$ cat config.mk
export PLATFORM = asap7
export DESIGN_NAME = sram_bist_ctrl
export DESIGN_NICKNAME = d
export VERILOG_FILES = /design/src/rtl/sram_bist_ctrl.sv
export SDC_FILE = /design/constraint.sdc
export NUM_CORES = 1
export LEC_CHECK = 0
export BUFFER_PORTS_ARGS = -buffer_cell BUFx2_ASAP7_75t_R
export CAP_MARGIN = 20
export CORE_UTILIZATION = 25
export CORNER = BC
export CTS_CLUSTER_SIZE = 25
export DETAILED_ROUTE_END_ITERATION = 16
export HOLD_SLACK_MARGIN = 5.0
export PLACE_DENSITY_LB_ADDON = 0.1
export SYNTH_ARGS = -nofsm -noshare
export SYNTH_HDL_FRONTEND = slang
export SYNTH_SLANG_ARGS = --single-unit
$ cat constraint.sdc
# times in ps, capacitances in fF
create_clock -name clk -period 270 [get_ports clk]
set_clock_uncertainty 5 [all_clocks]
set_input_delay 0 -clock clk [delete_from_list [all_inputs] [get_ports clk]]
set_output_delay 0 -clock clk [all_outputs]
set_load 3 [all_outputs]
$ cat src/rtl/sram_bist_ctrl.sv
// March C- BIST initiator for a single-port synchronous SRAM.
// Runs six March elements back-to-back and captures the first read mismatch.
module sram_bist_ctrl #(
   parameter int MEM_DEPTH  = 8192,
   parameter int DATA_WIDTH = 8,
   parameter int BITW       = $clog2(MEM_DEPTH)
) (
   input  logic                  clk,
   input  logic                  rst_n,
   input  logic                  start,
   output logic                  busy,
   output logic                  done,
   output logic                  fail,
   output logic [BITW-1:0]       fail_addr,
   output logic [DATA_WIDTH-1:0] fail_data,
   output logic [2:0]            fail_elem,
   output logic                  sram_csn,
   output logic                  sram_we,
   output logic [BITW-1:0]       sram_addr,
   output logic [DATA_WIDTH-1:0] sram_din,
   input  logic [DATA_WIDTH-1:0] sram_dout
);

   typedef enum logic [3:0] {
      S_IDLE, S_M0, S_M1, S_M2, S_M3, S_M4, S_M5, S_FLUSH, S_DONE
   } state_t;

   localparam logic [BITW-1:0]       LAST_ADDR = BITW'(MEM_DEPTH - 1);
   localparam logic [BITW-1:0]       ONE_ADDR  = BITW'(1);
   localparam logic [DATA_WIDTH-1:0] BG0       = '0;
   localparam logic [DATA_WIDTH-1:0] BG1       = '1;

   state_t                  state_reg;
   logic [BITW-1:0]         addr_reg;
   logic                    csn_reg;
   logic                    we_reg;
   logic [DATA_WIDTH-1:0]   din_reg;
   logic                    busy_reg;
   logic                    done_reg;
   logic                    fail_reg;
   logic [BITW-1:0]         fail_addr_reg;
   logic [DATA_WIDTH-1:0]   fail_data_reg;
   logic [2:0]              fail_elem_reg;

   // Compare stage: describes the read whose data is on sram_dout this cycle.
   logic                    cmp_pend_reg;
   logic [DATA_WIDTH-1:0]   cmp_exp_reg;
   logic [BITW-1:0]         cmp_addr_reg;
   logic [2:0]              cmp_elem_reg;

   logic                    rd_cycle;
   logic [2:0]              cur_elem;
   logic [DATA_WIDTH-1:0]   cur_exp;
   logic [DATA_WIDTH-1:0]   bit_miss;
   logic                    mismatch;
   logic                    at_last;
   logic                    at_first;

   assign rd_cycle = !csn_reg && !we_reg;
   assign at_last  = (addr_reg == LAST_ADDR);
   assign at_first = (addr_reg == '0);

   always_comb begin
      cur_elem = 3'd0;
      cur_exp  = BG0;
      case (state_reg)
         S_M1: cur_elem = 3'd1;
         S_M2: begin
            cur_elem = 3'd2;
            cur_exp  = BG1;
         end
         S_M3: cur_elem = 3'd3;
         S_M4: begin
            cur_elem = 3'd4;
            cur_exp  = BG1;
         end
         S_M5: cur_elem = 3'd5;
         default: begin
            cur_elem = 3'd0;
            cur_exp  = BG0;
         end
      endcase
   end

   genvar gi;
   generate
      for (gi = 0; gi < DATA_WIDTH; gi++) begin : g_cmp
         assign bit_miss[gi] = sram_dout[gi] ^ cmp_exp_reg[gi];
      end
   endgenerate

   assign mismatch = cmp_pend_reg && (|bit_miss);

   always_ff @(posedge clk or negedge rst_n) begin
      if (!rst_n) begin
         state_reg     <= S_IDLE;
         addr_reg      <= '0;
         csn_reg       <= 1'b1;
         we_reg        <= 1'b0;
         din_reg       <= '0;
         busy_reg      <= 1'b0;
         done_reg      <= 1'b0;
         fail_reg      <= 1'b0;
         fail_addr_reg <= '0;
         fail_data_reg <= '0;
         fail_elem_reg <= 3'd0;
         cmp_pend_reg  <= 1'b0;
         cmp_exp_reg   <= '0;
         cmp_addr_reg  <= '0;
         cmp_elem_reg  <= 3'd0;
      end else begin
         cmp_pend_reg <= rd_cycle;
         cmp_exp_reg  <= cur_exp;
         cmp_addr_reg <= addr_reg;
         cmp_elem_reg <= cur_elem;

         if (mismatch && !fail_reg) begin
            fail_reg      <= 1'b1;
            fail_addr_reg <= cmp_addr_reg;
            fail_data_reg <= sram_dout;
            fail_elem_reg <= cmp_elem_reg;
         end

         // In M1..M4 the registered we doubles as the read/write phase.
         case (state_reg)
            S_IDLE, S_DONE: begin
               if (start) begin
                  state_reg     <= S_M0;
                  addr_reg      <= '0;
                  csn_reg       <= 1'b0;
                  we_reg        <= 1'b1;
                  din_reg       <= BG0;
                  busy_reg      <= 1'b1;
                  done_reg      <= 1'b0;
                  fail_reg      <= 1'b0;
                  fail_addr_reg <= '0;
                  fail_data_reg <= '0;
                  fail_elem_reg <= 3'd0;
               end
            end
            S_M0: begin
               if (at_last) begin
                  state_reg <= S_M1;
                  addr_reg  <= '0;
                  we_reg    <= 1'b0;
               end else begin
                  addr_reg <= addr_reg + ONE_ADDR;
               end
            end
            S_M1: begin
               if (!we_reg) begin
                  we_reg  <= 1'b1;
                  din_reg <= BG1;
               end else begin
                  we_reg <= 1'b0;
                  if (at_last) begin
                     state_reg <= S_M2;
                     addr_reg  <= '0;
                  end else begin
                     addr_reg <= addr_reg + ONE_ADDR;
                  end
               end
            end
            S_M2: begin
               if (!we_reg) begin
                  we_reg  <= 1'b1;
                  din_reg <= BG0;
               end else begin
                  we_reg <= 1'b0;
                  if (at_last) begin
                     state_reg <= S_M3;
                     addr_reg  <= LAST_ADDR;
                  end else begin
                     addr_reg <= addr_reg + ONE_ADDR;
                  end
               end
            end
            S_M3: begin
               if (!we_reg) begin
                  we_reg  <= 1'b1;
                  din_reg <= BG1;
               end else begin
                  we_reg <= 1'b0;
                  if (at_first) begin
                     state_reg <= S_M4;
                     addr_reg  <= LAST_ADDR;
                  end else begin
                     addr_reg <= addr_reg - ONE_ADDR;
                  end
               end
            end
            S_M4: begin
               if (!we_reg) begin
                  we_reg  <= 1'b1;
                  din_reg <= BG0;
               end else begin
                  we_reg <= 1'b0;
                  if (at_first) begin
                     state_reg <= S_M5;
                     addr_reg  <= '0;
                  end else begin
                     addr_reg <= addr_reg - ONE_ADDR;
                  end
               end
            end
            S_M5: begin
               if (at_last) begin
                  state_reg <= S_FLUSH;
                  csn_reg   <= 1'b1;
                  we_reg    <= 1'b0;
               end else begin
                  addr_reg <= addr_reg + ONE_ADDR;
               end
            end
            S_FLUSH: begin
               state_reg <= S_DONE;
               busy_reg  <= 1'b0;
               done_reg  <= 1'b1;
            end
            default: begin
               state_reg <= S_IDLE;
               csn_reg   <= 1'b1;
               we_reg    <= 1'b0;
               busy_reg  <= 1'b0;
            end
         endcase
      end
   end

   assign busy      = busy_reg;
   assign done      = done_reg;
   assign fail      = fail_reg;
   assign fail_addr = fail_addr_reg;
   assign fail_data = fail_data_reg;
   assign fail_elem = fail_elem_reg;
   assign sram_csn  = csn_reg;
   assign sram_we   = we_reg;
   assign sram_addr = addr_reg;
   assign sram_din  = din_reg;

endmodule

Yosys cells after proc, flatten, opt, wreduce, memory -nomap -nowiden. Cells that the tools add are included.

Flip-flop bits (word level): 79. Bits of input ports: 11.

Mux-type cells: 50. Bitwise operators: 11. $add $sub $neg: 2. Eq/ne operators: 24. Reductions and logical operators: 26.

Operators with widths (number): 2-to-1 mux 13 bit (13); one-hot mux 13 bit (7 select lines) (1); 2-to-1 mux 8 bit (7); 2-to-1 mux 4 bit (11); one-hot mux 4 bit (8 select lines) (1); inequality test 2 bit, second input constant (14); one-hot mux 8 bit (3 select lines) (1); equality test 4 x 3 -> 1 bit, second input constant (4); one-hot mux 3 bit (5 select lines) (1); adder 13 x 1 -> 13 bit, second input constant (1); equality test 13 bit, second input constant (1); zero test 13 bit (1); subtractor 13 x 1 -> 13 bit, second input constant (1); OR reduction 6 bit (2); AND reduction 11 bit (1); 2-to-1 mux 3 bit (3); equality test 4 x 2 -> 1 bit, second input constant (2); 2-to-1 mux 1 bit (8); OR reduction 2 bit (4); OR reduction 8 bit (1); XOR 1 bit (8); AND reduction 7 bit (1); nonzero test 7 bit (1); AND reduction 3 bit (2); other kinds (15) (23).

Longest topological paths before layout. Gate-level depths: netlist of the first run.

Depth after elaboration: 7. Depth in mapped cells: 9. Gate-level depth less buffers: 6.

Least setup slack after synthesis of the first run. No wires, ideal clock.

Kind: register -> register. From: register addr_reg[0], in the netlist sram_addr[0]. To: register state_reg[1]. Clock period less this slack: 240.8 ps. Cell stages (with the launch flop): 8. Path buffers: 1. Path slack: 29.2 ps. Data required time: 250.4 ps. Data arrival time: 221.1 ps. Path through: DFFASRHQNx1 BUFx6f OR5x1 OR3x2 OR2x2 AOI21x1 AND5x1 AO21x2.

Cells in the longest elaborated chain, start to end: 3. Elaborated cells between the ends (all ways): 9. Classes of those cells: eq/ne (7); reduce/logical (2).

RTL lines: from (decl) (RTL line 34) `logic [BITW-1:0] addr_reg;`; from (signal assigned) (RTL line 147) `addr_reg <= addr_reg + ONE_ADDR;`; from (signal assigned) (RTL line 160) `addr_reg <= addr_reg + ONE_ADDR;`; from (signal assigned) (RTL line 174) `addr_reg <= addr_reg + ONE_ADDR;`; equality test 13 bit / zero test 13 bit (equally long branches) (RTL line 60, 61); inequality test 2 bit (no line); AND reduction 11 bit (no line) *; to (signal assigned) (RTL line 96) `state_reg <= S_IDLE;`; to (signal assigned) (RTL line 128) `state_reg <= S_M0;`; to (signal assigned) (RTL line 143) `state_reg <= S_M1;`; to (decl) (RTL line 33) `state_t state_reg;`.

Every way passes the cells marked *; elsewhere a longest branch is shown, timed or not. A chain may end at the register's enable or synchronous reset.

Worst setup path after layout of the first run.
From: register addr_reg[3], in the netlist sram_addr[3]. To: register addr_reg[2], in the netlist sram_addr[2].

Cells in the longest elaborated chain, start to end: 4. Elaborated cells between the ends (all ways): 13. Classes of those cells: eq/ne (2); mux (9); reduce/logical (2).

RTL lines: equality test 13 bit / zero test 13 bit (equally long branches) (RTL line 60, 61); 2-to-1 mux 13 bit, on equally long branches (2 in series); one-hot mux 13 bit (7 select lines) (RTL line 125) `case (state_reg)`.

Several ways; a longest one is shown, not always the timed one. The select of a mux whose other input is x is not followed.

==> results of run 1 <==
cells in the final DEF, fill, tap and decap left out:
master and n:
OA21x2 7, NAND2x1 23, BUFx12 2, AND3x1 13
OA211x2 32, DFFASRHQNx1 65, AOI21x1 13, AOI211x1 4
NOR2x1 3, AOI22x1 2, OAI21x1 10, XNOR2x2 7
NAND3x1 1, AO21x2 2, BUFx4 9, OR4x1 3
OR5x1 3, AO222x2 1, AO32x1 1, AND2x2 13
BUFx3 27, AND4x2 1, AOI221x1 4, BUFx8 2
NOR2x2 1, TIEHIx1 65, XOR2x2 3, OR3x1 4
OR2x2 12, INVx3 1, BUFx6f 1, AND5x2 1
BUFx2 103, INVx1 65, AO221x1 5, AND4x1 9
AO21x1 40, INVx2 1, OR3x2 1, AND5x1 2
what timing repair did:
item	in CTS	in global routing
setup buffers	0	0
hold buffers	42	0
hold endpoints to repair	44	0
logic make-up (layout without fill, tap and decap cells):
logic type	after synthesis	count (layout)	share of synthesized area, %
AO/OA/AOI/OAI	121	121	25.12
XOR/XNOR	10	10	2.949
buffers and inverters	102	211	10.78
flip-flops	65	65	45.31
other	1	65	0.08043
AND/OR/NAND/NOR	90	90	15.76
final timing paths:
| check | startpoint | to | slack, ps | depth (start not counted) |
|---|---|---|---|---|
| setup / recovery | sram_addr[3] | sram_addr[2] | 13 | 6 |
| hold / removal | rst_n | fail_addr[5] | 6 | 5 |
| setup reg to reg | sram_addr[3] | sram_addr[2] | 13 | 6 |
| hold reg to reg | done | done | 34 | 1 |
| max in group asynchronous | rst_n | sram_csn | 194 | 5 |
| min in group clk | start | sram_we | 16 | 7 |
layout make-up:
class,count,area [um2]
Multi-Input combinational cell,221,23.84
Inverter,66,2.901
Timing Repair Buffer,130,9.944
Fill cell,1072,145.0
Clock inverter,1,0.07290
Sequential cell,65,24.64
Tap cell,108,3.149
Clock buffer,14,1.808
Tie cell,65,2.843
worst max-delay path, cell delays in order, from the launching register on:
cell	delay [ps]
DFFASRHQNx1	55
OR5x1	47
OR3x2	37
NOR2x2	18
AO21x1	36
AO221x1	23
OA211x2	19
power by group through the flow:
stage	sequential, uW	clock [uW]	combinational, uW
2_1_floorplan	690	0	1470
3_3_place_gp	726	0	1750
3_5_place_dp	727	0	1750
4_1_cts	717	307	1800
5_1_grt	727	316	1870
6_report	716	299	1780
through the flow:
| step | cell area (um2) | total power, uW |
|---|---|---|
| after global placement | 64.25 | 2477 |
| final | 69.20 | 2798 |
| after floorplan | 57.18 | 2159 |
| after CTS | 69.20 | 2822 |
| after detailed placement | 64.25 | 2475 |
| after global routing | 69.20 | 2917 |
per-layer routing:
metal	vias up	routed length (um)
M3	175	633
M6	0	0
M4	50	83
M5	0	43
M7	-	0
M1	1584	-
M2	2338	517
==> impl_metrics.tcl, run 1 <==
set metrics [dict create \
    finalSetupTns_ps 0 \
    fin_nets 569 \
    die-width_um 16.75 \
    cts.path.max_buffers 2 \
    tightest_slew_ps 123.1 \
    dp_hpwl_um 911.2 \
    synth_ff_type "DFFASRHQNx1" \
    ys_types 37 \
    pwr-share-comb_pct 63.7 \
    p_sw_share_pct 41.34 \
    worstPathRequired_ps 299 \
    grt_util_m3_pct 11.20 \
    fin_crit_sh_pct 95.09 \
    setup_violations 0 \
    start_util_pct 25.39 \
    vias 4147 \
    yosys-top-cells-area "DFFASRHQNx1 (45%), OA211x2 (6.9%), AO21x1 (6.4%), INVx1 (5.2%), NAND2x1 (3.7%)" \
    ys_seq_elements 65 \
    gr-total-overflow 0 \
    clkSinkCount 65 \
    yosys.area.top_type "DFFASRHQNx1" \
    critPathArrivalTime_ps 285 \
    post_drt_wl_per_cell_um 1.907 \
    dp_slack_ps 16.49 \
    syn_inst 389 \
    p_clk_share_pct 10.7 \
    synth_area_um2 54.38 \
    htreeDepth 3 \
    cp-end-kind "flop" \
    grt.busiest_layer "M2" \
    worst_slack_ps 13.25 \
    gr-usage-m2_pct 12.89 \
    portBuffers 60 \
    worst-setup-path-type "reg -> reg" \
    num_io_pins 61 \
    grt_max_degree 31 \
    synth_top_area_share_pct 45.31 \
    viasPerCell 6.190 \
    drv_slew 0 \
    max_freq_ghz 3.895 \
    hold_class "in -> async" \
    power.net_switching_uw 1157 \
    grt_pass1_vias 3893 \
    p_int_uw 1641 \
    ir_drop_v 0.006385 \
    holdWs_ps 6.410 \
    finalHoldViolCount 0 \
    final_cells 670 \
    rsz0062_at_grt "no" \
    cts_root_buf "BUFx4" \
    antenna_cells 0 \
    grtUsageTotal_pct 5.666 \
    use_m4_pct 1.822 \
    wl_um 1278 \
    slew_headroom_pct 61.54 \
    dieArea_um2 280.5 \
    die_height_um 16.75 \
    cts_resized 0 \
    clock_latency_ps 48 \
    drcViolationCount 0 \
    cts_tree "built" \
    grt_pass1_wl_um 2026 \
    rows 54 \
    utilization_pct 32.31 \
    ant_nets 0 \
    ys_async_sr_fraction_pct 100.0 \
    cts.clk_slew.worst_paths_ps 17 \
    core_um2 214.2 \
    drtIter0Drc 124 \
    area_growth_pct 27.24 \
    ys_warn_count 1 \
    firstDrtPassIters 4 \
    p_leak_uw 0.03181 \
    cts_buffers 9 \
    p_seq_share_pct 25.6 \
    p_per_area_nw_per_um2 40430 \
    yosys-top-cells-count "DFFASRHQNx1 (65), INVx1 (65), AO21x1 (40), OA211x2 (32), BUFx2 (27)" \
    place.gp.congestion 0.5314 \
    postSynthAreaPerCell_um2 0.1398 \
    ys_seq_area_share_pct 45.31 \
    status "finished, final reports clean" \
    layout-drive-gt1-share_pct 40.39 \
    numPlacedInstances 613 \
    cp_max_fo 9 \
    critPathLaunchType "flop" \
    max-cap-violations 0 \
    period_needed_ps 256.7 \
]
Power figures use the tool's default switching activity.
==> inputs of run 2 (changes only) <==
--- a/config.mk
+++ b/config.mk
@@ -5,6 +5,7 @@
 export SDC_FILE = /design/constraint.sdc
 export NUM_CORES = 1
 export LEC_CHECK = 0
+export ABC_CLOCK_PERIOD_IN_PS = 220
 export BUFFER_PORTS_ARGS = -buffer_cell BUFx2_ASAP7_75t_R
 export CAP_MARGIN = 20
 export CORE_UTILIZATION = 25
==> constraint.sdc (replaced) <==
# times in ps, capacitances in fF
create_clock -name clk -period 220 [get_ports clk]
set_clock_uncertainty 5 [all_clocks]
set_input_delay 0 -clock clk [delete_from_list [all_inputs] [get_ports clk]]
set_output_delay 0 -clock clk [all_outputs]
set_load 3 [all_outputs]
==> impl_metrics.tcl, run 2 (synthesized netlist as in run 1, its figures left out) <==
set metrics [dict create \
    p_per_area_nw_per_um2 50910 \
    area_growth_pct 37.40 \
    final_common_cell "BUFx2" \
    critPathLaunchType "flop" \
    cts.clk_slew.worst_paths_ps 16 \
    placed_cell_area_um2 67.88 \
    drtIter0Drc 81 \
    ant_nets 0 \
    cts.path.max_buffers 2 \
    period_needed_ps 230.0 \
    final_cell_mix "BUFx2 (103), BUFx3 (67), INVx1 (65), DFFASRHQNx1 (65), TIEHIx1 (65)" \
    grtUsageTotal_pct 5.871 \
    firstDrtPassIters 2 \
    die-width_um 16.75 \
    cp_slowest_cell "DFFASRHQNx1" \
    dp_hpwl_um 994.4 \
    drcViolationCount 0 \
    max_freq_ghz 4.348 \
    drv_slew 0 \
    gr-total-overflow 0 \
    wl_um 1347 \
    finalPower_uw 3804 \
    ir_drop_v 0.007542 \
    worst_slack_ps -9.991 \
    tightest_slew_ps 75.46 \
    p_leak_uw 0.03764 \
    r2r_cells 7 \
    htreeDepth 3 \
    antenna_cells 0 \
    cts_buffers 9 \
    setup_violations 10 \
    num_io_pins 61 \
    clkSinkCount 65 \
    portBuffers 60 \
    layout-drive-gt1-share_pct 45.78 \
    fin_crit_sh_pct 104.5 \
    core_um2 214.2 \
    critPathMaxStageDelay_ps 45 \
    violations "negative setup slack" \
    utilization_pct 34.89 \
    post_drt_wl_per_cell_um 1.860 \
    clock_latency_ps 47 \
    place.gp.congestion 0.5572 \
    cts_root_buf "BUFx4" \
    holdWs_ps 15.24 \
    cp-end-kind "flop" \
    start_util_pct 25.39 \
    rows 54 \
    rsz0062_at_grt "yes" \
    crit_chain "OR5x1 > OR3x2 > NOR2x2 > BUFx3 > AO221x1 > AO21x1 > OA211x2" \
    grt_pass1_vias 4101 \
    worst-setup-path-type "reg -> reg" \
    status "finished, violations left" \
    viasPerCell 6.174 \
    vias 4470 \
    grt_max_degree 32 \
    hold_class "in -> async" \
    slew_headroom_pct 76.42 \
    critPathArrivalTime_ps 259 \
    die_height_um 16.75 \
    finalHoldViolCount 0 \
    cts_tree "built" \
    cp_max_fo 7 \
    fin_nets 622 \
    grt_pass1_wl_um 2103 \
    max-cap-violations 0 \
    worstPathRequired_ps 249 \
    fin_area_um2 74.72 \
    dieArea_um2 280.5 \
]
==> run 2: cell types whose count changed in the layout (fill, tap and decap cells not counted), sizes merged <==
cell | before | now
INV | 67 | 68
AO21 | 42 | 43
BUF | 144 | 196
==> run 2: where the power goes <==
part	switching, uW	leakage [uW]	total (uW)	internal, uW
logic	1240	0.0284	2550	1310
clock network	171	0.00180	406	235
registers	98.9	0.00741	851	752
==> run 2: stage by stage <==
step	setup TNS (ps)	setup slack (ps)	instances
after CTS	-67.76	-8.904	715
after floorplan	-146.3	-20.15	453
final	-65.85	-9.991	724
after global placement	-49.62	-8.008	651
after detailed placement	-50.78	-7.697	651
after global routing	-133.1	-15.00	724
==> run 2: area by class of cell <==
cell class              count  area [um2]
repair buffers            182       15.09
flip-flops and latches     65       24.64
clock inverters             2      0.1750
multi-input cells         222       23.95
well taps                 108       3.149
tie cells                  65       2.843
clock buffers              14       1.968
fillers                  1075       139.4
inverters                  66       2.901
==> run 2: what timing repair did <==
action                     4_1_cts  5_1_grt
cloned                           0        1
pin swaps                       12       15
hold endpoints to repair        78        0
setup endpoints to repair       15       19
resized for setup                5        4
setup buffers                    5        8
hold buffers                    43        0
==> run 2: path summary, 6_finish.rpt <==
path	startpoint	end	slack [ps]
setup / recovery	sram_addr[0]	sram_addr[4]	-10
hold / removal	rst_n	fail_data[5]	15
setup reg to reg	sram_addr[0]	sram_addr[4]	-10
hold reg to reg	busy	busy	36
max in group asynchronous	rst_n	sram_csn	148
min in group clk	start	sram_csn	18
==> run 2: worst max-delay path: cells and delay by family (launching register included) <==
kind	cells	cell delay [ps]
flops	1	45
compound gates	3	56
buf+inv	1	17
simple gates	3	92
==> run 2: layer usage <==
| layer | share of wire [%] | wire [um] | track usage, % |
|---|---|---|---|
| M2 | 42 | 568 | 13.43 |
| M3 | 49 | 658 | 11.53 |
| M4 | 5.3 | 71 | 1.669 |
| M5 | 3.6 | 48 | 2.132 |
| M6 | 0 | 0 | 0 |
| M7 | 0 | 0 | 0 |
==> inputs of run 3 (changes only) <==
--- a/config.mk
+++ b/config.mk
@@ -8,12 +8,12 @@
 export ABC_CLOCK_PERIOD_IN_PS = 220
 export BUFFER_PORTS_ARGS = -buffer_cell BUFx2_ASAP7_75t_R
 export CAP_MARGIN = 20
-export CORE_UTILIZATION = 25
+export CORE_UTILIZATION = 40
 export CORNER = BC
 export CTS_CLUSTER_SIZE = 25
 export DETAILED_ROUTE_END_ITERATION = 16
 export HOLD_SLACK_MARGIN = 5.0
-export PLACE_DENSITY_LB_ADDON = 0.1
+export PLACE_DENSITY = 0.64
 export SYNTH_ARGS = -nofsm -noshare
 export SYNTH_HDL_FRONTEND = slang
 export SYNTH_SLANG_ARGS = --single-unit
==> impl_metrics.tcl, run 3 (synthesized netlist as in run 1, its figures left out) <==
set metrics [dict create \
    critPathLaunchType "flop" \
    cts_buffers 9 \
    cp_max_fo 7 \
    vias 4446 \
    fin_nets 624 \
    fillers 663 \
    cts.path.max_buffers 2 \
    area_growth_pct 35.31 \
    cts.clk_slew.worst_paths_ps 16 \
    cts_root_buf "BUFx4" \
    period_needed_ps 229.1 \
    p_leak_uw 0.03721 \
    clkSinkCount 65 \
    ir_drop_v 0.01143 \
    max-cap-violations 0 \
    wl_um 1200 \
    cp-end-kind "flop" \
    drcViolationCount 0 \
    p_sw_share_pct 39.73 \
    rsz0062_at_grt "yes" \
    viasPerCell 6.351 \
    portBuffers 60 \
    p_seq_share_pct 22.6 \
    p_clk_share_pct 8.9 \
    setup_violations 18 \
    hold_class "in -> async" \
    grt_pass1_wl_um 1940 \
    dieArea_um2 186.6 \
    post_drt_wl_per_cell_um 1.714 \
    final_common_cell "BUFx2" \
    tightest_slew_ps 80.22 \
    holdWs_ps 5.847 \
    worst-setup-path-type "reg -> reg" \
    dp_hpwl_um 846 \
    place.gp.congestion 0.5471 \
    ant_nets 0 \
    power.net_switching_uw 1486 \
    p_per_area_nw_per_um2 50820 \
    cts_tree "built" \
    rows 42 \
    grt_max_degree 31 \
    worstPathRequired_ps 257 \
    final_cell_mix "BUFx2 (97), BUFx3 (79), INVx1 (65), DFFASRHQNx1 (65), TIEHIx1 (65)" \
    layout-drive-gt1-share_pct 45.78 \
    status "finished, violations left" \
    p_int_uw 2254 \
    finalHoldViolCount 0 \
    clock_latency_ps 46 \
    worst_slack_ps -9.051 \
    num_io_pins 61 \
    htreeDepth 3 \
    gr-total-overflow 0 \
    start_util_pct 41.31 \
    die-width_um 13.66 \
    grtUsageTotal_pct 8.205 \
    slew_headroom_pct 74.93 \
    antenna_cells 0 \
    max_freq_ghz 4.366 \
    r2r_cells 7 \
    die_height_um 13.66 \
    firstDrtPassIters 4 \
    drv_slew 0 \
    dp_slack_ps -8.738 \
    drtIter0Drc 110 \
    critPathArrivalTime_ps 266 \
    violations "negative setup slack" \
    fin_crit_sh_pct 104.1 \
    pwr-share-comb_pct 68.5 \
    core_um2 131.7 \
    grt_pass1_vias 4141 \
]
-- run 3: cell count changes in the layout (fill, tap and decap cells not counted) --
cell / before / now
BUFx12: 3 / 1
BUFx2: 103 / 97
INVx3: 0 / 2
BUFx3: 67 / 79
BUFx4f: 1 / 0
BUFx6f: 11 / 8
INVx4: 2 / 0
-- run 3: what timing repair did --
action	CTS	global route
setup buffers	12	13
gates cloned	1	0
hold endpoints to repair	48	5
pin swaps	15	13
gates resized for setup	4	0
setup endpoints to repair	17	20
hold buffers	32	5
-- run 3: critical path, stage by stage, from the launching register on --
cell	delay [ps]
DFFASRHQNx1	44
OR5x1	45
OR3x2	33
NOR2x2	10
BUFx6f	16
OAI21x1	17
AO221x1	26
OA211x2	25
-- run 3: final timing paths --
check,start,end,slack [ps]
max,sram_addr[4],sram_addr[8],-9
min in group clk,start,sram_csn,6
max reg2reg,sram_addr[4],sram_addr[8],-9
min reg2reg,done,done,34
max in group asynchronous,rst_n,sram_din[6],151
min,rst_n,sram_addr[6],6
-- run 3: cell type report --
| cell class | instances | area (um2) | area share (%) |
|---|---|---|---|
| Clock buffer | 12 | 1.502 | 2.041 |
| Tap cell | 84 | 2.449 | 3.329 |
| Clock inverter | 2 | 0.1458 | 0.1981 |
| Timing Repair Buffer | 184 | 15.15 | 20.59 |
| Tie cell | 65 | 2.843 | 3.864 |
| Multi-Input combinational cell | 222 | 23.95 | 32.55 |
| Inverter | 66 | 2.901 | 3.943 |
| Sequential cell | 65 | 24.64 | 33.49 |
-- run 3: power groups by stage --
stage                     Combinational (uW)  Clock [uW]  Sequential [uW]
after global placement                  2310           0              867
after CTS                               2510         336              845
after floorplan                         1820           0              847
after global routing                    2670         351              855
final                                   2560         332              844
after detailed placement                2330           0              870
-- run 3: layer usage --
metal	wire [um]	track usage, %	share of wire (%)
M2	437	17.88	36
M3	618	16.94	52
M4	103	2.198	8.6
M5	40	3.092	3.3
M6	0	0	0
M7	0	0	0
-- run 3: metrics by stage --
step                      instances  utilization (%)  power, uW  area, um2  setup TNS [ps]
after floorplan                 453                -       2663      57.30          -146.3
after detailed placement        623            50.72       3199      66.78          -75.80
after global routing            700            55.89       3880      73.59          -180.6
after global placement          623            50.72       3179      66.78          -56.19
after CTS                       682            54.75       3686      72.08          -91.06
final                           700            55.89       3740      73.59          -103.9
